The PDK used here is ASAP7 with modified .lib files: the timing, capacitance and power values were changed, while the .lef, .gds and wire RC files are unchanged. All results below are for the modified .lib, and differ from what the original PDK gives.

**src/rtl/mem_arbiter.sv**
```systemverilog
// mem_arbiter: round-robin arbiter that shares one memory port between an
// instruction fetch requester and a data load/store requester. Each access
// runs IDLE -> BUSY -> RESP -> IDLE. A BUSY phase that waits too long for
// mem_ack is aborted with zero read data and a bus_err pulse.
module mem_arbiter #(
    parameter int TIMEOUT_CYCLES = 16
) (
    input  logic        CLK,
    input  logic        RES,
    input  logic        instr_req,
    input  logic [31:0] pc_out,
    output logic        instr_valid,
    output logic [31:0] instr_read,
    input  logic        data_req,
    input  logic        data_write_enable,
    input  logic [31:0] data_adr,
    input  logic [31:0] data_write,
    output logic        data_valid,
    output logic [31:0] data_read,
    output logic        mem_req,
    output logic        mem_we,
    output logic [31:0] mem_adr,
    output logic [31:0] mem_wdata,
    input  logic [31:0] mem_rdata,
    input  logic        mem_ack,
    output logic        bus_err
);

    typedef enum logic [2:0] {IDLE, BUSY_I, BUSY_D, RESP_I, RESP_D} state_e;

    // Counter value seen during the last BUSY cycle allowed before the abort.
    localparam logic [7:0] TO_LAST = 8'(TIMEOUT_CYCLES - 1);

    state_e      state_q, state_d;
    logic        last_data_q, last_data_d;   // 1: data side won the last grant
    logic [7:0]  cnt_q, cnt_d;
    logic        mem_req_q, mem_req_d;
    logic        mem_we_q, mem_we_d;
    logic [31:0] mem_adr_q, mem_adr_d;
    logic [31:0] mem_wdata_q, mem_wdata_d;
    logic        ivalid_q, ivalid_d;
    logic        dvalid_q, dvalid_d;
    logic        berr_q, berr_d;
    logic [31:0] iread_q, iread_d;
    logic [31:0] dread_q, dread_d;
    logic        grant_i, grant_d;

    // State and output registers; reset aborts any access immediately.
    always_ff @(posedge CLK or negedge RES) begin
        if (!RES) begin
            state_q     <= IDLE;
            last_data_q <= 1'b1;
            cnt_q       <= '0;
            mem_req_q   <= 1'b0;
            mem_we_q    <= 1'b0;
            mem_adr_q   <= '0;
            mem_wdata_q <= '0;
            ivalid_q    <= 1'b0;
            dvalid_q    <= 1'b0;
            berr_q      <= 1'b0;
            iread_q     <= '0;
            dread_q     <= '0;
        end else begin
            state_q     <= state_d;
            last_data_q <= last_data_d;
            cnt_q       <= cnt_d;
            mem_req_q   <= mem_req_d;
            mem_we_q    <= mem_we_d;
            mem_adr_q   <= mem_adr_d;
            mem_wdata_q <= mem_wdata_d;
            ivalid_q    <= ivalid_d;
            dvalid_q    <= dvalid_d;
            berr_q      <= berr_d;
            iread_q     <= iread_d;
            dread_q     <= dread_d;
        end
    end

    // Arbitration: a lone requester wins; on contention the side that did
    // not win last time is granted.
    assign grant_i = instr_req && (!data_req || last_data_q);
    assign grant_d = data_req && (!instr_req || !last_data_q);

    // Next-state and next-output logic; pulses default low, bus fields hold.
    always_comb begin
        state_d     = state_q;
        last_data_d = last_data_q;
        cnt_d       = cnt_q;
        mem_req_d   = mem_req_q;
        mem_we_d    = mem_we_q;
        mem_adr_d   = mem_adr_q;
        mem_wdata_d = mem_wdata_q;
        ivalid_d    = 1'b0;
        dvalid_d    = 1'b0;
        berr_d      = 1'b0;
        iread_d     = iread_q;
        dread_d     = dread_q;
        case (state_q)
            IDLE: begin
                if (grant_i) begin
                    state_d     = BUSY_I;
                    last_data_d = 1'b0;
                    cnt_d       = '0;
                    mem_req_d   = 1'b1;
                    mem_we_d    = 1'b0;
                    mem_adr_d   = pc_out;
                    mem_wdata_d = '0;
                end else if (grant_d) begin
                    state_d     = BUSY_D;
                    last_data_d = 1'b1;
                    cnt_d       = '0;
                    mem_req_d   = 1'b1;
                    mem_we_d    = data_write_enable;
                    mem_adr_d   = data_adr;
                    mem_wdata_d = data_write;
                end
            end
            BUSY_I, BUSY_D: begin
                // An ack in the final allowed cycle still counts as success.
                if (mem_ack || cnt_q == TO_LAST) begin
                    mem_req_d = 1'b0;
                    mem_we_d  = 1'b0;
                    berr_d    = !mem_ack;
                    if (state_q == BUSY_I) begin
                        state_d  = RESP_I;
                        ivalid_d = 1'b1;
                        iread_d  = mem_ack ? mem_rdata : 32'h0;
                    end else begin
                        state_d  = RESP_D;
                        dvalid_d = 1'b1;
                        dread_d  = mem_ack ? mem_rdata : 32'h0;
                    end
                end else begin
                    cnt_d = cnt_q + 8'd1;
                end
            end
            RESP_I, RESP_D: state_d = IDLE;
            default:        state_d = IDLE;
        endcase
    end

    assign instr_valid = ivalid_q;
    assign instr_read  = iread_q;
    assign data_valid  = dvalid_q;
    assign data_read   = dread_q;
    assign mem_req     = mem_req_q;
    assign mem_we      = mem_we_q;
    assign mem_adr     = mem_adr_q;
    assign mem_wdata   = mem_wdata_q;
    assign bus_err     = berr_q;

endmodule
```
**config.mk**
```make
export PLATFORM = asap7
export DESIGN_NAME = mem_arbiter
export DESIGN_NICKNAME = d
export VERILOG_FILES = /design/src/rtl/mem_arbiter.sv
export SDC_FILE = /design/constraint.sdc
export NUM_CORES = 1
export LEC_CHECK = 0
export ABC_AREA = 1
export BUFFER_PORTS_ARGS = -buffer_cell BUFx2_ASAP7_75t_R
export CORE_MARGIN = 1
export CORE_UTILIZATION = 33
export CORNER = WC
export CTS_BUF_LIST = BUFx8_ASAP7_75t_R
export DETAILED_ROUTE_END_ITERATION = 6
export PLACE_DENSITY = 0.66
export RECOVER_POWER = 100
export SYNTH_ARGS = -nofsm -noshare
export SYNTH_HDL_FRONTEND = slang
export SYNTH_SLANG_ARGS = --single-unit
export WC_NLDM_LIB_FILES = /design/modified/asap7sc7p5t_AO_RVT_SS_nldm_211120.lib /design/modified/asap7sc7p5t_INVBUF_RVT_SS_nldm_220122.lib /design/modified/asap7sc7p5t_OA_RVT_SS_nldm_211120.lib /design/modified/asap7sc7p5t_SIMPLE_RVT_SS_nldm_211120.lib /design/modified/asap7sc7p5t_SEQ_RVT_SS_nldm_220123.lib
```
**constraint.sdc**
```tcl
# times in ps, capacitances in fF
create_clock -name CLK -period 418 [get_ports CLK]
set_input_delay 41.8 -clock CLK [delete_from_list [all_inputs] [get_ports CLK]]
set_output_delay 41.8 -clock CLK [all_outputs]
set_load 2 [all_outputs]
```
**asap7_excerpts/config.mk**
```make
# From asap7/config.mk (excerpt)
# A value set with ?= is a default, which the design's own settings replace.
export DONT_USE_CELLS          = *x1p*_ASAP7* *xp*_ASAP7*
export DONT_USE_CELLS          += SDF* ICG*
export IO_PLACER_H             ?= M4
export IO_PLACER_V             ?= M5
export MIN_ROUTING_LAYER       ?= M2
export MIN_CLK_ROUTING_LAYER   ?= M4
export MAX_ROUTING_LAYER       ?= M7
```
**asap7_excerpts/tech.lef**
```lef
# From asap7/lef/asap7_tech_1x_201209.lef (excerpt)
LAYER M1
  TYPE ROUTING ;
  DIRECTION VERTICAL ;
  PITCH 0.036 ;
  WIDTH 0.018 ;
END M1
LAYER M2
  TYPE ROUTING ;
  DIRECTION HORIZONTAL ;
  WIDTH 0.018 ;
  PITCH 0.045 0.036 ;
END M2
LAYER M3
  TYPE ROUTING ;
  DIRECTION VERTICAL ;
  PITCH 0.036 ;
  WIDTH 0.018 ;
END M3
LAYER M4
  TYPE ROUTING ;
  DIRECTION HORIZONTAL ;
  PITCH 0.048 ;
  WIDTH 0.024 ;
END M4
LAYER M5
  TYPE ROUTING ;
  DIRECTION VERTICAL ;
  PITCH 0.048 ;
  WIDTH 0.024 ;
END M5
LAYER M6
  TYPE ROUTING ;
  DIRECTION HORIZONTAL ;
  PITCH 0.064 ;
  WIDTH 0.032 ;
END M6
LAYER M7
  TYPE ROUTING ;
  DIRECTION VERTICAL ;
  PITCH 0.064 ;
  WIDTH 0.032 ;
  TYPE ROUTING ;
  DIRECTION VERTICAL ;
END M7
# From asap7/lef/asap7sc7p5t_28_R_1x_220121a.lef (excerpt)
SITE asap7sc7p5t
  CLASS CORE ;
  SIZE 0.054 BY 0.270 ;
END asap7sc7p5t
```
**asap7_excerpts/setRC.tcl**
```tcl
# From asap7/setRC.tcl (excerpt)
# kohm/um and fF/um, for estimates until the routed wires are extracted.
set_layer_rc -layer M2 -resistance 4.62311E-02 -capacitance 1.84542E-01
set_layer_rc -layer M3 -resistance 3.63251E-02 -capacitance 1.53955E-01
set_layer_rc -layer M4 -resistance 2.03083E-02 -capacitance 1.89434E-01
set_layer_rc -layer M5 -resistance 1.93005E-02 -capacitance 1.71593E-01
set_layer_rc -layer M6 -resistance 1.18619E-02 -capacitance 1.76146E-01
set_layer_rc -layer M7 -resistance 1.25311E-02 -capacitance 1.47030E-01
set_wire_rc -signal -resistance 3.23151E-02 -capacitance 1.73323E-01
set_wire_rc -clock -resistance 5.13971E-02 -capacitance 1.44549E-01
```
**asap7_excerpts/modified/cells.lib**
```liberty
/* modified .lib: these are not the original PDK's values */
/* An excerpt, not the whole library; the values are the modified ones that the flow read. Cells:
   for some kinds of gate, the type with the most total area after synthesis of run 1. It also
   covers part of the worst setup path after layout of run 1. Delay tables are given for some arcs
   of that path, cut to the rows and columns near its slews and loads. The other tables are samples,
   cut to their first index points. Units and nominal conditions, the same in each file, are given
   once. Everything else is left out. */
/* /design/modified/asap7sc7p5t_AO_RVT_SS_nldm_211120.lib (modified) */
library (asap7sc7p5t_AO_RVT_SS_nldm_211120) {
  delay_model : table_lookup;
  capacitive_load_unit (1,ff);
  leakage_power_unit : "1pW";
  time_unit : "1ps";
  voltage_unit : "1V";
  nom_voltage : 0.63;
  lu_table_template (delay_template_7x7_x1) {
    variable_1 : input_net_transition;
    variable_2 : total_output_net_capacitance;
  }
  cell (AO21x1_ASAP7_75t_R) {
    area : 0.08748;
    leakage_power () {
      value : 1436.01;
    }
    pin (Y) {
      direction : output;
      function : "(A1 * A2) + (B)";
      timing () {
        related_pin : "A2";
        timing_sense : positive_unate;
        timing_type : combinational;
        cell_rise (delay_template_7x7_x1) {
          index_1 ("80, 160");
          index_2 ("0.72, 1.44");
          values ( \
            "41.0453, 46.24", \
            "51.5512, 56.9092" \
          );
        }
      }
    }
    pin (A1) {
      direction : input;
      capacitance : 0.4682;
      rise_capacitance : 0.4682;
      fall_capacitance : 0.461425;
    }
    pin (A2) {
      direction : input;
      capacitance : 0.480709;
      rise_capacitance : 0.480493;
      fall_capacitance : 0.480709;
    }
    pin (B) {
      direction : input;
      capacitance : 0.481518;
      rise_capacitance : 0.47806;
      fall_capacitance : 0.481518;
    }
  }
}
/* /design/modified/asap7sc7p5t_INVBUF_RVT_SS_nldm_220122.lib (modified) */
library (asap7sc7p5t_INVBUF_RVT_SS_nldm_211120) {
  lu_table_template (delay_template_7x7_x1) {
    variable_1 : input_net_transition;
    variable_2 : total_output_net_capacitance;
  }
  power_lut_template (power_template_7x7_x1) {
    variable_1 : input_transition_time;
    variable_2 : total_output_net_capacitance;
  }
  cell (BUFx2_ASAP7_75t_R) {
    area : 0.0729;
    leakage_power () {
      value : 1414.43;
    }
    pin (Y) {
      direction : output;
      function : "A";
    }
    pin (A) {
      direction : input;
      capacitance : 0.46598;
      rise_capacitance : 0.46598;
      fall_capacitance : 0.465865;
    }
  }
  cell (BUFx3_ASAP7_75t_R) {
    area : 0.08748;
    pin (Y) {
      direction : output;
      function : "A";
      timing () {
        related_pin : "A";
        timing_sense : positive_unate;
        timing_type : combinational;
        cell_rise (delay_template_7x7_x1) {
          index_1 ("20, 40");
          index_2 ("11.52, 23.04, 46.08");
          values ( \
            "38.6698, 57.7745, 95.7757", \
            "43.836, 62.9664, 100.978" \
          );
        }
      }
    }
    pin (A) {
      direction : input;
      capacitance : 0.54069;
      rise_capacitance : 0.540644;
      fall_capacitance : 0.54069;
    }
  }
  cell (INVx1_ASAP7_75t_R) {
    area : 0.04374;
    leakage_power () {
      value : 473.796;
    }
    pin (Y) {
      direction : output;
      function : "!A";
      timing () {
        related_pin : "A";
        timing_sense : negative_unate;
        timing_type : combinational;
        cell_rise (delay_template_7x7_x1) {
          index_1 ("5, 10");
          index_2 ("0.72, 1.44");
          values ( \
            "10.1348, 14.9158", \
            "11.9396, 16.7536" \
          );
        }
      }
      internal_power () {
        related_pin : "A";
        rise_power (power_template_7x7_x1) {
          index_1 ("5, 10, 20");
          index_2 ("0.72, 1.44");
          values ( \
            "0.138065, 0.140196", \
            "0.134118, 0.137156", \
            "0.129596, 0.131696" \
          );
        }
      }
    }
    pin (A) {
      direction : input;
      capacitance : 0.561403;
      rise_capacitance : 0.561403;
      fall_capacitance : 0.560769;
    }
  }
}
/* /design/modified/asap7sc7p5t_OA_RVT_SS_nldm_211120.lib (modified) */
library (asap7sc7p5t_OA_RVT_SS_nldm_211120) {
  lu_table_template (delay_template_7x7_x1) {
    variable_1 : input_net_transition;
    variable_2 : total_output_net_capacitance;
  }
  power_lut_template (power_template_7x7_x1) {
    variable_1 : input_transition_time;
    variable_2 : total_output_net_capacitance;
  }
  cell (OAI21x1_ASAP7_75t_R) {
    area : 0.11664;
    leakage_power () {
      value : 1489.18;
    }
    pin (Y) {
      direction : output;
      function : "(!A1 * !A2) + (!B)";
      timing () {
        related_pin : "A1";
        timing_sense : negative_unate;
        timing_type : combinational;
        cell_rise (delay_template_7x7_x1) {
          index_1 ("5, 10, 20");
          index_2 ("0.72, 1.44");
          values ( \
            "11.4852, 15.0391", \
            "12.5574, 16.0944", \
            "14.8568, 18.4027" \
          );
        }
      }
      internal_power () {
        related_pin : "B";
        when : "(!A1 * A2)";
        rise_power (power_template_7x7_x1) {
          index_1 ("5, 10, 20");
          index_2 ("0.72, 1.44, 2.88");
          values ( \
            "0.262916, 0.266206, 0.269092", \
            "0.258243, 0.261525, 0.266179", \
            "0.25194, 0.256362, 0.259464" \
          );
        }
      }
    }
    pin (A1) {
      direction : input;
      capacitance : 0.73005;
      rise_capacitance : 0.73005;
      fall_capacitance : 0.723121;
    }
    pin (A2) {
      direction : input;
      capacitance : 0.620801;
      rise_capacitance : 0.620801;
      fall_capacitance : 0.619474;
    }
    pin (B) {
      direction : input;
      capacitance : 0.828968;
      rise_capacitance : 0.828314;
      fall_capacitance : 0.828968;
    }
  }
}
/* /design/modified/asap7sc7p5t_SIMPLE_RVT_SS_nldm_211120.lib (modified) */
library (asap7sc7p5t_SIMPLE_RVT_SS_nldm_211120) {
  lu_table_template (delay_template_7x7_x1) {
    variable_1 : input_net_transition;
    variable_2 : total_output_net_capacitance;
  }
  cell (AND4x2_ASAP7_75t_R) {
    area : 0.11664;
    leakage_power () {
      value : 1572.72;
    }
    pin (Y) {
      direction : output;
      function : "(A * B * C * D)";
      timing () {
        related_pin : "A";
        timing_sense : positive_unate;
        timing_type : combinational;
        cell_rise (delay_template_7x7_x1) {
          index_1 ("5, 10, 20");
          index_2 ("1.44, 2.88, 5.76");
          values ( \
            "58.6454, 67.7721, 82.4018", \
            "59.9425, 69.0277, 83.7063", \
            "62.8147, 71.8601, 86.5323" \
          );
        }
      }
    }
    pin (A) {
      direction : input;
      capacitance : 0.4029;
      rise_capacitance : 0.402602;
      fall_capacitance : 0.4029;
    }
    pin (B) {
      direction : input;
      capacitance : 0.372406;
      rise_capacitance : 0.372406;
      fall_capacitance : 0.365445;
    }
    pin (C) {
      direction : input;
      capacitance : 0.369757;
      rise_capacitance : 0.369757;
      fall_capacitance : 0.362133;
    }
    pin (D) {
      direction : input;
      capacitance : 0.382658;
      rise_capacitance : 0.382658;
      fall_capacitance : 0.374168;
    }
  }
  cell (NAND2x1_ASAP7_75t_R) {
    area : 0.08748;
    leakage_power () {
      value : 713.93;
    }
    pin (Y) {
      direction : output;
      function : "(!A) + (!B)";
      timing () {
        related_pin : "B";
        timing_sense : negative_unate;
        timing_type : combinational;
        cell_fall (delay_template_7x7_x1) {
          index_1 ("20, 40, 80");
          index_2 ("2.88, 5.76, 11.52");
          values ( \
            "29.8276, 45.7718, 77.5235", \
            "38.5457, 54.8499, 86.2955", \
            "50.9497, 71.3858, 103.92" \
          );
        }
      }
    }
    pin (A) {
      direction : input;
      capacitance : 0.841658;
      rise_capacitance : 0.841658;
      fall_capacitance : 0.812102;
    }
    pin (B) {
      direction : input;
      capacitance : 0.841244;
      rise_capacitance : 0.84116;
      fall_capacitance : 0.841244;
    }
  }
  cell (NOR2x1_ASAP7_75t_R) {
    area : 0.08748;
    leakage_power () {
      value : 1447.21;
    }
    pin (Y) {
      direction : output;
      function : "(!A * !B)";
      timing () {
        related_pin : "B";
        timing_sense : negative_unate;
        timing_type : combinational;
        cell_rise (delay_template_7x7_x1) {
          index_1 ("40, 80");
          index_2 ("0.72, 1.44");
          values ( \
            "22.9524, 30.0853", \
            "28.4663, 37.8477" \
          );
        }
      }
    }
    pin (A) {
      direction : input;
      capacitance : 0.789772;
      rise_capacitance : 0.766997;
      fall_capacitance : 0.789772;
    }
    pin (B) {
      direction : input;
      capacitance : 0.802749;
      rise_capacitance : 0.802749;
      fall_capacitance : 0.801302;
    }
  }
  cell (OR3x1_ASAP7_75t_R) {
    area : 0.08748;
    leakage_power () {
      value : 1345.95;
    }
    pin (Y) {
      direction : output;
      function : "(A) + (B) + (C)";
      timing () {
        related_pin : "A";
        timing_sense : positive_unate;
        timing_type : combinational;
        cell_fall (delay_template_7x7_x1) {
          index_1 ("20, 40, 80");
          index_2 ("2.88, 5.76");
          values ( \
            "51.4171, 65.2223", \
            "56.3252, 70.1273", \
            "65.3, 79.2516" \
          );
        }
      }
    }
    pin (A) {
      direction : input;
      capacitance : 0.499753;
      rise_capacitance : 0.499753;
      fall_capacitance : 0.499079;
    }
    pin (B) {
      direction : input;
      capacitance : 0.464922;
      rise_capacitance : 0.458921;
      fall_capacitance : 0.464922;
    }
    pin (C) {
      direction : input;
      capacitance : 0.465396;
      rise_capacitance : 0.457266;
      fall_capacitance : 0.465396;
    }
  }
  cell (TIEHIx1_ASAP7_75t_R) {
    area : 0.04374;
    leakage_power () {
      value : 0.688397;
    }
    pin (H) {
      direction : output;
      function : "1";
    }
  }
  cell (XOR2x2_ASAP7_75t_R) {
    area : 0.16038;
    leakage_power () {
      value : 3982.75;
    }
    pin (Y) {
      direction : output;
      function : "(A * !B) + (!A * B)";
      timing () {
        related_pin : "A";
        timing_sense : positive_unate;
        timing_type : combinational;
        when : "!B";
        cell_rise (delay_template_7x7_x1) {
          index_1 ("5, 10, 20");
          index_2 ("1.44, 2.88, 5.76");
          values ( \
            "33.3685, 39.5361, 50.163", \
            "34.8399, 40.9943, 51.6136", \
            "37.3745, 43.5287, 54.1309" \
          );
        }
      }
    }
    pin (A) {
      direction : input;
      capacitance : 0.813365;
      rise_capacitance : 0.752167;
      fall_capacitance : 0.813365;
    }
    pin (B) {
      direction : input;
      capacitance : 0.86511;
      rise_capacitance : 0.86511;
      fall_capacitance : 0.857426;
    }
  }
}
/* /design/modified/asap7sc7p5t_SEQ_RVT_SS_nldm_220123.lib (modified) */
library (asap7sc7p5t_SEQ_RVT_SS_nldm_220123) {
  lu_table_template (delay_template_7x7) {
    variable_1 : input_net_transition;
    variable_2 : total_output_net_capacitance;
  }
  power_lut_template (passive_power_template_7x1) {
    variable_1 : input_transition_time;
  }
  cell (DFFASRHQNx1_ASAP7_75t_R) {
    area : 0.37908;
    leakage_power () {
      value : 3123.42;
    }
    pin (QN) {
      direction : output;
      function : "IQN";
      timing () {
        related_pin : "CLK";
        timing_sense : non_unate;
        timing_type : rising_edge;
        cell_rise (delay_template_7x7) {
          index_1 ("10, 20");
          index_2 ("2.88, 5.76");
          values ( \
            "100.855, 123.615", \
            "104.657, 127.417" \
          );
        }
      }
    }
    pin (CLK) {
      direction : input;
      capacitance : 0.316807;
      rise_capacitance : 0.316807;
      fall_capacitance : 0.316379;
      internal_power () {
        when : "(!D * !RESETN * !SETN * !QN)";
        rise_power (passive_power_template_7x1) {
          index_1 ("5, 10");
          values ( \
            "0.188919, 0.187519" \
          );
        }
      }
    }
    pin (D) {
      direction : input;
      capacitance : 0.385302;
      rise_capacitance : 0.385302;
      fall_capacitance : 0.380836;
    }
    pin (RESETN) {
      direction : input;
      capacitance : 0.513938;
      rise_capacitance : 0.513938;
      fall_capacitance : 0.511778;
    }
    pin (SETN) {
      direction : input;
      capacitance : 0.749279;
      rise_capacitance : 0.749279;
      fall_capacitance : 0.748907;
    }
    ff (IQN,IQNN) {
      clear : "!SETN";
      clocked_on : "CLK";
      next_state : "!D";
      preset : "!RESETN";
    }
  }
}
```
(results with the modified .lib)
# == Use of the excerpt's cells after synthesis of run 1 ==
# synth_cells_by_type
cell,count,total_area_um2
DFFASRHQNx1,145,54.967
OAI21x1,114,13.297
INVx1,147,6.430
NOR2x1,70,6.124
OR3x1,70,6.124
NAND2x1,43,3.762
AO21x1,39,3.412
BUFx2,28,2.041
BUFx3,10,0.875
XOR2x2,1,0.160
AND4x2,1,0.117
TIEHIx1,1,0.044
other types (16),68,9.229
total,737,106.580

# == Cell delays on the worst setup path of the routed design of run 1 ==
# Loads are pin plus wire capacitance. Wire resistance can move a delay away from a plain table lookup.
# layout_launch
kind,reg2reg
launch_clock_arrival_ps,63.4
# layout_arcs
cell,pins,edges,input_wire_delay_ps,in_slew_ps,fanout,output_load_fF,cell_delay_ps,out_arrival_ps
DFFASRHQNx1,CLK to QN,rise to rise,0.0,15.3,4,2.92,103.2,166.6
NAND2x1,B to Y,rise to fall,0.2,64.5,5,3.81,52.1,218.9
OR3x1,A to Y,fall to fall,0.2,65.1,4,3.32,64.0,283.1
NOR2x1,B to Y,fall to rise,0.2,41.2,2,1.07,26.6,310.0
BUFx3,A to Y,rise to rise,0.0,33.1,32,20.76,49.7,359.7
AO21x1,A2 to Y,rise to rise,15.0,99.4,1,0.78,44.0,418.6
# layout_path_end
t_arrival_ps,418.8
required_ps,448.2
path_slack_ps,29.5

(results with the modified .lib)
==> results by group, run 1 <==
Status
  • Run status: finished, violations left
  • Failing checks: max-slew violations

STA
  • Endpoints failing hold: 0
  • Fin crit share: 0.930
  • Fin worst setup slack: roughly 29 ps
  • Slew @ Worst Pin: 335 ps
  • Clk_skew: about 4.3 ps
  • Setup TNS Final: 0 ps
  • Min Tclk post-route: just under 400 ps
  • Worst rel slew slack: -0.0464
  • RSZ-0062 raised after global routing: no
  • Final Slew Violations: 65
  • Hold WS: 5.32 ps
  • Final number of setup-violating endpoints: 0
  • Achievable Freq: between 2000 and 3000 MHz

Placement
  • PortBufs: 266
  • Placer Congestion: 0.566
  • Setup Slack @ Placement: around 42 ps
  • Hpwl dp: 1950 um
  • Placed Instance Area: 135 um^2

Finish
  • Share of cells above drive strength 1: 0.346
  • Finished Cell Area: approximately 140 um^2
  • Antenna diode count: 0
  • Fin nets: 1377
  • Final core occ: 0.454
  • Area Overhead vs Synth: 36.0%

Synth
  • Post-Syn Instances: around 740
  • Avg Inst Size Synth: approximately 0.14 um^2
  • Synth top area cells: DFFASRHQNx1, OAI21x1, INVx1
  • Flops & latches, synth: roughly 150
  • Largest family of logic cells by synthesized area: compound AO/OA/AOI/OAI gates
  • Post-synth top cells: INVx1, DFFASRHQNx1, OAI21x1, NOR2x1, OR3x1
  • Post-synthesis simple-gate area fraction: 0.173
  • Post-synth top flop: DFFASRHQNx1
  • Unique masters post-synth: 28
  • Seq/Total Area, Yosys: 0.516
  • Post-Syn Area: approximately 110 um^2
  • XOR/XNOR share of the synthesized area: 0.00150
  • Complex-gate fraction of the synthesized area: 0.207
  • Yosys Warn Count: 1
  • FFs w/ async S/R, synth: 1.00
  • Most common cell in the netlist: INVx1
  • Synth top area share: 0.516
  • Adder-cell area share of the yosys netlist: 0
  • Area leader, netlist: DFFASRHQNx1

Worst setup path
  • Reg-to-reg setup timing slack: ~29 ps
  • WS Path Type: reg2reg
  • Reg-to-Reg End: mem_wdata[27]
  • Critical Path AT: ~420 ps
  • CP peak stage delay: a little over 100 ps
  • Register-to-Register Path Depth: 5
  • Critical path fanouts, max: 32
  • Kind of start point of the critical path: flop
  • Worst Setup End Kind: flop
  • Worst R2R Start: state_q[1]
  • Worst path slowest cell: DFFASRHQNx1
  • CP Cell Sequence: NAND2x1 > OR3x1 > NOR2x1 > BUFx3 > AO21x1
  • CP required: approximately 450 ps

Global route
  • Overall Global Routing Usage: 0.0810
  • Remaining global-route overflow: 0
  • Largest net degree at the start of global routing: 72
  • Vias in the first global route: slightly above 8000
  • First-pass GRT wire length: 4180 um

Routing
  • Antenna viol nets, final: 0
  • Vias: approximately 8500
  • Via density: 6.11
  • DRT Wirelength: ~2600 um
  • Iter 0 DRT Violations: 163
  • Number of detailed-route iterations in the first pass: 4
  • Drt wl/cell: around 1.9 um
  • Drc violations: 0

CTS
  • CTS tree: done
  • CTS H-tree depth: 4
  • Post-CTS Hold Fix Bufs: between 90 and 100
  • Clock Tree Buf Depth: 2
  • CTS root buf: BUFx8
  • CTS resizes: 0
  • Clock insertion delay at the later pin of the skew report: approximately 65 ps
  • CTS Buf Count: 17
  • Clock Sinks: ~150
  • Setup bufs post-CTS: 0
  • Clock Pin Slew Worst Setup and Hold Paths: roughly 16 ps

Power
  • VDD IR max: ~3.4 mV
  • Pwr/cell area: ~11000 nW/um^2
  • Lkg Pwr: 1100 nW

Worst hold path
  • Worst Hold Path EP: mem_wdata[22]
  • HP Class: in2reg
  • Hold_sp: data_write[22]
  • Hold path depth: 2

Floorplanning
  • DIE WIDTH: 20.0 um
  • Ports: around 270
  • Std cell rows: 66
  • Die Height: roughly 20 um
  • Starting density of the core: 0.334
  • Total Die Area: approximately 400 um^2
  • Area of the core: 319 um^2

Job
  • Max-cap violations: 0
==> layer usage <==
layer | up-vias | GRT usage | share of wire | wire, um
M1 | 3193 | - | - | -
M2 | 4562 | 0.175 | 0.36 | 952
M3 | 535 | 0.161 | 0.48 | 1270
M4 | 178 | 0.0287 | 0.093 | 246
M5 | 0 | 0.0330 | 0.064 | 169
M6 | 0 | 0 | 0 | 0
M7 | - | 0 | 0 | 0
==> worst max path at each step <==
stage	startpoint	to	slack [ps]
floorplan	cnt_q[0]	data_read[10]	35
global placement	cnt_q[2]	data_read[6]	51
detailed placement	cnt_q[2]	data_read[8]	42
CTS	state_q[1]	mem_wdata[27]	39
global route	state_q[1]	mem_wdata[27]	10
finish	state_q[1]	mem_wdata[27]	29
==> layout by cell type (no fill, tap or decap), types with 2 or more instances in the layout <==
cell / instances
AO21x1: 38
AOI21x1: 4
BUFx2: 368
BUFx3: 17
BUFx6f: 4
BUFx8: 17
DFFASRHQNx1: 145
INVx1: 151
INVx2: 9
INVx3: 3
INVx4: 2
NAND2x1: 44
NAND3x1: 2
NOR2x1: 73
NOR2x2: 2
OAI21x1: 114
OAI22x1: 33
OR2x2: 4
OR3x1: 70
TIEHIx1: 145
==> sequential cells by signal (all words and copies together) (netlist names) <==
name and cells:
bus_err 1, cnt_q 8, data_read 32, data_valid 1
instr_read 32, instr_valid 1, last_data_q 1, mem_adr 32
mem_req 1, mem_wdata 32, mem_we 1, state_q 3
==> kinds of logic (layout without fill, tap and decap cells) <==
kind of cell / Yosys count / in the layout
buffers and inverters: 197 / 571
xor gates and xnor gates: 1 / 1
and+or+nand+nor: 202 / 202
AOI/OAI and AO/OA: 191 / 191
DFF: 145 / 145
other: 1 / 145
==> worst max-delay path: cells and delay by family (launching register included) <==
family / cells / cell delay, ps
and+or+nand+nor: 3 / 143
DFF: 1 / 103
AOI/OAI and AO/OA: 1 / 44
buffers and inverters: 1 / 50
==> per-stage QoR <==
stage                     total power [W]  instances
after floorplan                   0.00108        881
after global placement            0.00131       1260
after detailed placement          0.00132       1260
after CTS                         0.00160       1385
after global routing              0.00166       1387
final                             0.00159       1387
==> report_power, final <==
group	internal (W)	total [W]	leakage, nW	switching (W)
registers	0.000454	0.000546	253	0.0000912
logic	0.000402	0.000821	795	0.000418
clock network	0.000121	0.000220	48.5	0.0000988
total	0.000977	0.00159	1100	0.000607
==> final cells by class <==
type | instances | area (um^2)
Clock buffer | 17 | 2.97
Inverter | 151 | 6.72
Timing Repair Buffer | 389 | 28.9
Tap cell | 132 | 3.85
Sequential cell | 145 | 55.0
Multi-Input combinational cell | 394 | 40.4
Fill cell | 1692 | 174
Tie cell | 145 | 6.34
Clock inverter | 14 | 0.802
No activity file was read; power rests on OpenSTA's default activity.
==> run 2, diff against run 1 <==
==> constraint.sdc (replaced) <==
# times in ps, capacitances in fF
create_clock -name CLK -period 373 [get_ports CLK]
set_input_delay 37.3 -clock CLK [delete_from_list [all_inputs] [get_ports CLK]]
set_output_delay 37.3 -clock CLK [all_outputs]
set_load 2 [all_outputs]
(results with the modified .lib)
==> run 2 against run 1 <==
The flow still finishes with violations (max-slew violations). Setup slack lost 12 ps. Total power up 9.6%. Non-clock buffer count increased by 11. Highest routed layer unchanged. Clock skew grew 0.10 ps. Fmax rose by 9.4%. Final cell count increased by 0.72%. Sequential share of layout area decreased by 0.34 points. Largest power group unchanged. Critical path depth increased by 2.
==> results by group, run 2 (same netlist as run 1, synthesis figures left out) <==
Status
  • Run status: finished, violations left (unchanged)
  • Failing checks: max-slew violations (unchanged)

Worst setup path
  • Critical path fanouts, max: 33 (was 32)
  • CP required: 404 ps (was 448 ps)
  • WS Path Type: reg2reg (unchanged)
  • Critical path buffers and inverters: 2 (was 1)
  • Critical Path AT: 386 ps (was 419 ps)
  • Kind of start point of the critical path: flop (unchanged)
  • Family with the most delay on the worst path: flip-flops (was simple AND/OR/NAND/NOR gates)
  • Worst path slowest cell: DFFASRHQNx1 (unchanged)
  • CP Cell Sequence: NAND2x1 > OR2x2 > OAI21x1 > INVx4 > NOR2x2 > BUFx6f > OAI21x1 (was NAND2x1 > OR3x1 > NOR2x1 > BUFx3 > AO21x1)
  • Worst Setup End Kind: flop (unchanged)
  • CP peak stage delay: 108 ps (was 103 ps)
  • Crit path top cell by count: OAI21x1

Global route
  • Vias in the first global route: 8241 (was 8230)
  • Overall Global Routing Usage: 0.0831 (was 0.0810)
  • First-pass GRT wire length: 4270 um (was 4180 um)
  • Remaining global-route overflow: 0 (unchanged)
  • Largest net degree at the start of global routing: 71 (was 72)

Placement
  • Placed cell count: 1266 (was 1260)
  • Placer Congestion: 0.564 (was 0.566)
  • Placed Instance Area: 135 um^2 (about the same)
  • Setup Slack @ Placement: 5.75 ps (was 41.7 ps)
  • Hpwl dp: 1960 um (was 1950 um)
  • PortBufs: 266 (unchanged)

Floorplanning
  • Die Height: 20.0 um (unchanged)
  • Starting density of the core: 0.334 (unchanged)
  • Area of the core: 319 um^2 (unchanged)
  • Ports: 267 (unchanged)
  • Total Die Area: 399 um^2 (unchanged)
  • DIE WIDTH: 20.0 um (unchanged)
  • Std cell rows: 66 (unchanged)

CTS
  • CTS H-tree depth: 4 (unchanged)
  • Clock Tree Buf Depth: 2 (unchanged)
  • CTS root buf: BUFx8 (unchanged)
  • Clock Pin Slew Worst Setup and Hold Paths: 17 ps (was 16 ps)
  • CTS resizes: 0 (unchanged)
  • Clock Sinks: 145 (unchanged)
  • CTS Buf Count: 17 (unchanged)
  • Clock insertion delay at the later pin of the skew report: 65 ps (about the same)
  • CTS tree: done (unchanged)

Finish
  • Fin nets: 1388 (was 1377)
  • Area Overhead vs Synth: 37.3% (was 36.0%)
  • Share of cells above drive strength 1: 0.356 (was 0.346)
  • Most frequent cells in the layout: BUFx2, INVx1, DFFASRHQNx1, TIEHIx1, OAI21x1 (unchanged)
  • Multi-input logic area: 40.7 um^2 (was 40.4 um^2)
  • Register area: 55.0 um^2 (unchanged)
  • Finished Cell Area: 146 um^2 (was 145 um^2)
  • Fill count: 1692 (unchanged)
  • Most common cell after layout, fill and taps aside: BUFx2 (unchanged)
  • Finished Layout Cells: 1397 (was 1387)
  • Antenna diode count: 0 (unchanged)

Power
  • Pwr/cell area: 11900 nW/um^2 (was 10900 nW/um^2)
  • Total power: 0.00174 W (was 0.00159 W)
  • Lkg Pwr: 1120 nW (was 1100 nW)
  • VDD IR max: 2.82 mV (was 3.41 mV)

Routing
  • Iter 0 DRT Violations: 151 (was 163)
  • DRT Wirelength: 2690 um (was 2640 um)
  • Drc violations: 0 (unchanged)
  • Number of detailed-route iterations in the first pass: 4 (unchanged)
  • Drt wl/cell: 1.93 um (was 1.90 um)
  • Vias: 8541 (was 8468)
  • Antenna viol nets, final: 0 (unchanged)
  • Via density: 6.11 (about the same)

STA
  • Endpoints failing hold: 0 (unchanged)
  • Min Tclk post-route: 355 ps (was 389 ps)
  • Final Slew Violations: 29 (was 65)
  • Final number of setup-violating endpoints: 0 (unchanged)
  • Fin worst setup slack: 17.9 ps (was 29.5 ps)
  • Achievable Freq: 2820 MHz (was 2570 MHz)
  • RSZ-0062 raised after global routing: no (unchanged)
  • Clk_skew: 4.43 ps (was 4.32 ps)
  • Fin crit share: 0.952 (was 0.930)
  • Slew @ Worst Pin: 324 ps (was 335 ps)
  • Worst rel slew slack: -0.0133 (was -0.0464)

Job
  • Max-cap violations: 0 (unchanged)

Worst hold path
  • HP Class: in2reg (unchanged)
run 2: cell types whose count changed in the layout (fill, tap and decap cells not counted):
cell,previous run,this run
INVx2,9,10
NOR2x2,2,5
BUFx3,17,26
INVx3,3,1
INVx4,2,3
INVx1,151,150
BUFx6f,4,6
NAND2x2,1,3
NOR2x1,73,70
NAND2x1,44,42
run 2: per-stage QoR:
step,hold WS [ps],setup TNS [ps],util
6_report,5.79,0,0.458
2_1_floorplan,-6.40,-102,-
3_5_place_dp,57.4,0,0.424
4_1_cts,2.12,0,0.458
3_3_place_gp,56.8,0,0.424
5_1_grt,0.967,0,0.458
run 2: what timing repair did:
action / 4_1_cts / 5_1_grt
hold buffers: 98 / 0
endpoints found under the hold margin: 75 / 0
setup buffers: 0 / 3
setup endpoints to repair: 0 / 34
run 2: layer usage:
metal | GRT usage | wire (um) | vias to the layer above | share of wire
M1 | - | - | 3214 | -
M2 | 0.175 | 957 | 4627 | 0.36
M3 | 0.165 | 1320 | 521 | 0.49
M4 | 0.0316 | 242 | 179 | 0.090
M5 | 0.0367 | 177 | 0 | 0.066
M6 | 0 | 0 | 0 | 0
M7 | 0 | 0 | - | 0
run 2: final timing paths:
check | slack [ps] | end | depth (start not counted) | startpoint
min in group asynchronous | 36 | instr_read[28] | 2 | RES
max in group asynchronous | 160 | mem_wdata[17] | 3 | RES
min reg2reg | 74 | instr_read[28] | 1 | instr_read[28]
min | 6 | mem_adr[22] | 4 | data_adr[22]
max reg2reg | 18 | data_read[5] | 7 | cnt_q[5]
max | 18 | data_read[5] | 7 | cnt_q[5]
run 2: layout make-up:
class / instances / share of cell area
Sequential cell: 145 / 0.376
Tap cell: 132 / 0.0263
Inverter: 151 / 0.0459
Tie cell: 145 / 0.0433
Timing Repair Buffer: 400 / 0.205
Clock buffer: 17 / 0.0203
Clock inverter: 13 / 0.00518
Multi-Input combinational cell: 394 / 0.278
run 2: where the power goes:
part / leakage [nW] / switching (W) / total [W] / internal [W]
clock network: 48.2 / 0.000110 / 0.000244 / 0.000135
registers: 253 / 0.000101 / 0.000610 / 0.000509
logic: 815 / 0.000463 / 0.000884 / 0.000420
total: 1120 / 0.000673 / 0.00174 / 0.00106
run 2: worst register-to-register path: stages (launching register included):
cell         delay (ps)
DFFASRHQNx1         108
NAND2x1              38
OR2x2                32
OAI21x1              29
INVx4                30
NOR2x2               21
BUFx6f               32
OAI21x1              32
==> run 3, diff against run 2 <==
--- a/config.mk
+++ b/config.mk
@@ -7,12 +7,14 @@
 export LEC_CHECK = 0
 export ABC_AREA = 1
 export BUFFER_PORTS_ARGS = -buffer_cell BUFx2_ASAP7_75t_R
-export CORE_MARGIN = 1
+export CELL_PAD_IN_SITES_DETAIL_PLACEMENT = 0
+export CELL_PAD_IN_SITES_GLOBAL_PLACEMENT = 1
+export CORE_MARGIN = 0.5
 export CORE_UTILIZATION = 33
 export CORNER = WC
 export CTS_BUF_LIST = BUFx8_ASAP7_75t_R
 export DETAILED_ROUTE_END_ITERATION = 6
-export PLACE_DENSITY = 0.66
+export PLACE_DENSITY = 0.74
 export RECOVER_POWER = 100
 export SYNTH_ARGS = -nofsm -noshare
 export SYNTH_HDL_FRONTEND = slang
(results with the modified .lib)
==> run 3 against run 2 <==
Combinational power increased by 5.8%. Clock-buffer cell count did not move. Largest cell class unchanged. Total power grew 3.0%. Critical path depth decreased by 2. Setup slack lost 5.3 ps. The run now ends clean. Register-to-register slack lost 5 ps. Critical endpoint is now mem_wdata[21]. Fmax down 1.5%. Die area fell by 9.8%. Highest routed layer unchanged. Sequential share of layout area hardly changed. Non-clock buffer count down 1.
==> results by group, run 3 (same netlist as run 1, synthesis figures left out) <==
Worst setup path
  • CP peak stage delay: 115 ps (was 108 ps)
  • Kind of start point of the critical path: flop (unchanged)
  • Family with the most delay on the worst path: simple AND/OR/NAND/NOR gates (was flip-flops)
  • Worst path slowest cell: DFFASRHQNx1 (unchanged)
  • WS Path Type: reg2reg (unchanged)
  • Critical Path AT: 392 ps (was 386 ps)
  • Levels on crit path: 5 (was 7)
  • Reg-to-Reg End: mem_wdata[21] (was data_read[5])
  • Reg-to-reg setup timing slack: 13 ps (was 18 ps)
  • Critical path buffers and inverters: 1 (was 2)
  • Register-to-Register Path Depth: 5 (was 7)
  • Critical path fanouts, max: 32 (was 33)
  • CP required: 405 ps (was 404 ps)
  • CP Cell Sequence: NAND2x2 > OR3x1 > NOR2x1 > BUFx6f > AO21x1 (was NAND2x1 > OR2x2 > OAI21x1 > INVx4 > NOR2x2 > BUFx6f > OAI21x1)
  • Worst setup startpoint: state_q[1] (was cnt_q[5])
  • Worst Setup End Kind: flop (unchanged)
  • Worst R2R Start: state_q[1] (was cnt_q[5])

CTS
  • Clock Pin Slew Worst Setup and Hold Paths: 18 ps (was 17 ps)
  • Clock insertion delay at the later pin of the skew report: 66 ps (was 65 ps)
  • CTS root buf: BUFx8 (unchanged)
  • Clock Sinks: 145 (unchanged)
  • CTS H-tree depth: 4 (unchanged)
  • CTS tree: done (unchanged)
  • Clock Tree Buf Depth: 2 (unchanged)
  • CTS Buf Count: 17 (unchanged)

Routing
  • Drc violations: 0 (unchanged)
  • Antenna viol nets, final: 0 (unchanged)
  • Via density: 6.07 (was 6.11)
  • DRT Wirelength: 2540 um (was 2690 um)
  • Vias: 8483 (was 8541)
  • Number of detailed-route iterations in the first pass: 3 (was 4)
  • Iter 0 DRT Violations: 168 (was 151)
  • Drt wl/cell: 1.82 um (was 1.93 um)

STA
  • Slew @ Worst Pin: 305 ps (was 324 ps)
  • Clk_skew: 4.67 ps (was 4.43 ps)
  • Min Tclk post-route: 360 ps (was 355 ps)
  • RSZ-0062 raised after global routing: no (unchanged)
  • Achievable Freq: 2770 MHz (was 2820 MHz)
  • Fin crit share: 0.966 (was 0.952)
  • Setup TNS Final: 0 ps (unchanged)
  • Endpoints failing hold: 0 (unchanged)
  • Final Slew Violations: 0 (was 29)
  • Final number of setup-violating endpoints: 0 (unchanged)
  • Worst rel slew slack: 0.0454 (was -0.0133)

Global route
  • Largest net degree at the start of global routing: 74 (was 71)
  • Vias in the first global route: 8426 (was 8241)
  • Overall Global Routing Usage: 0.0881 (was 0.0831)
  • First-pass GRT wire length: 4090 um (was 4270 um)
  • Remaining global-route overflow: 0 (unchanged)

Finish
  • Fill count: 1745 (was 1692)
  • Register area: 55.0 um^2 (unchanged)
  • Area Overhead vs Synth: 37.4% (was 37.3%)
  • Fin nets: 1387 (was 1388)
  • Finished Cell Area: 146 um^2 (about the same)
  • Share of cells above drive strength 1: 0.357 (was 0.356)
  • Antenna diode count: 0 (unchanged)
  • Final core occ: 0.459 (was 0.458)
  • Most common cell after layout, fill and taps aside: BUFx2 (unchanged)
  • Most frequent cells in the layout: BUFx2, INVx1, DFFASRHQNx1, TIEHIx1, OAI21x1 (unchanged)
  • Multi-input logic area: 40.7 um^2 (unchanged)

Worst hold path
  • HP Class: in2reg (unchanged)
  • Worst Hold Path EP: mem_adr[30] (was mem_adr[22])
  • Hold path depth: 4 (unchanged)
  • Hold_sp: pc_out[30] (was data_adr[22])

Power
  • VDD IR max: 4.01 mV (was 2.82 mV)
  • Lkg Pwr: 1120 nW (about the same)
  • Total power: 0.00179 W (was 0.00174 W)
  • Pwr/cell area: 12200 nW/um^2 (was 11900 nW/um^2)

Floorplanning
  • Std cell rows: 66 (unchanged)
  • Total Die Area: 360 um^2 (was 399 um^2)
  • Area of the core: 319 um^2 (unchanged)
  • Starting density of the core: 0.334 (unchanged)
  • Die Height: 19.0 um (was 20.0 um)
  • Ports: 267 (unchanged)
  • DIE WIDTH: 19.0 um (was 20.0 um)

Placement
  • PortBufs: 266 (unchanged)
  • Placer Congestion: 0.560 (was 0.564)
  • Placed Instance Area: 135 um^2 (about the same)
  • Hpwl dp: 1840 um (was 1960 um)

Status
  • Run status: completed (was finished, violations left)

Job
  • Max-cap violations: 0 (unchanged)
run 3: cell count changes in the layout (fill, tap and decap cells not counted), sizes merged:
| cell | change |
|---|---|
| INV | +1 |
| BUF | -1 |
run 3: worst max-delay path by stage:
stage | end | slack (ps)
global placement | cnt_q[4] | 7
CTS | mem_adr[6] | 3
detailed placement | cnt_q[0] | 2
global route | mem_wdata[26] | 0.1
finish | mem_wdata[21] | 13
floorplan | cnt_q[0] | -5
run 3: timing repair:
action	4_1_cts	5_1_grt
resized for setup	2	6
pin swaps	0	1
endpoints found under the hold margin	101	0
endpoints found under the setup margin	3	40
hold buffers	100	0
setup buffers	0	2
run 3: final cells by class:
| cell class | instances | share of cell area |
|---|---|---|
| Tie cell | 145 | 0.0433 |
| Sequential cell | 145 | 0.375 |
| Multi-Input combinational cell | 394 | 0.278 |
| Inverter | 151 | 0.0461 |
| Timing Repair Buffer | 399 | 0.205 |
| Clock buffer | 17 | 0.0203 |
| Clock inverter | 14 | 0.00557 |
| Tap cell | 132 | 0.0263 |
run 3: worst register-to-register path, stage delays in order (launching register included):
cell,delay (ps)
DFFASRHQNx1,115
NAND2x2,36
OR3x1,58
NOR2x1,32
BUFx6f,35
AO21x1,51
run 3: per-stage QoR:
step	cells	hold WS, ps	setup slack (ps)
after floorplan	881	-6.40	-4.76
after global placement	1264	52.0	7.07
after detailed placement	1264	52.3	1.95
after CTS	1395	6.47	3.32
after global routing	1397	5.75	0.148
final	1397	10.5	12.6
run 3: routing by layer:
layer | track usage | vias up | routed length [um]
M2 | 0.202 | 4578 | 970
M4 | 0.0280 | 176 | 215
M1 | - | 3213 | -
M5 | 0.0284 | 0 | 125
M6 | 0 | 0 | 0
M7 | 0 | - | 0
M3 | 0.174 | 516 | 1230
run 3: report_power, final:
part           switching (W)  internal, W
clock               0.000110     0.000135
combinational       0.000469     0.000465
sequential          0.000100     0.000509
total               0.000680      0.00111
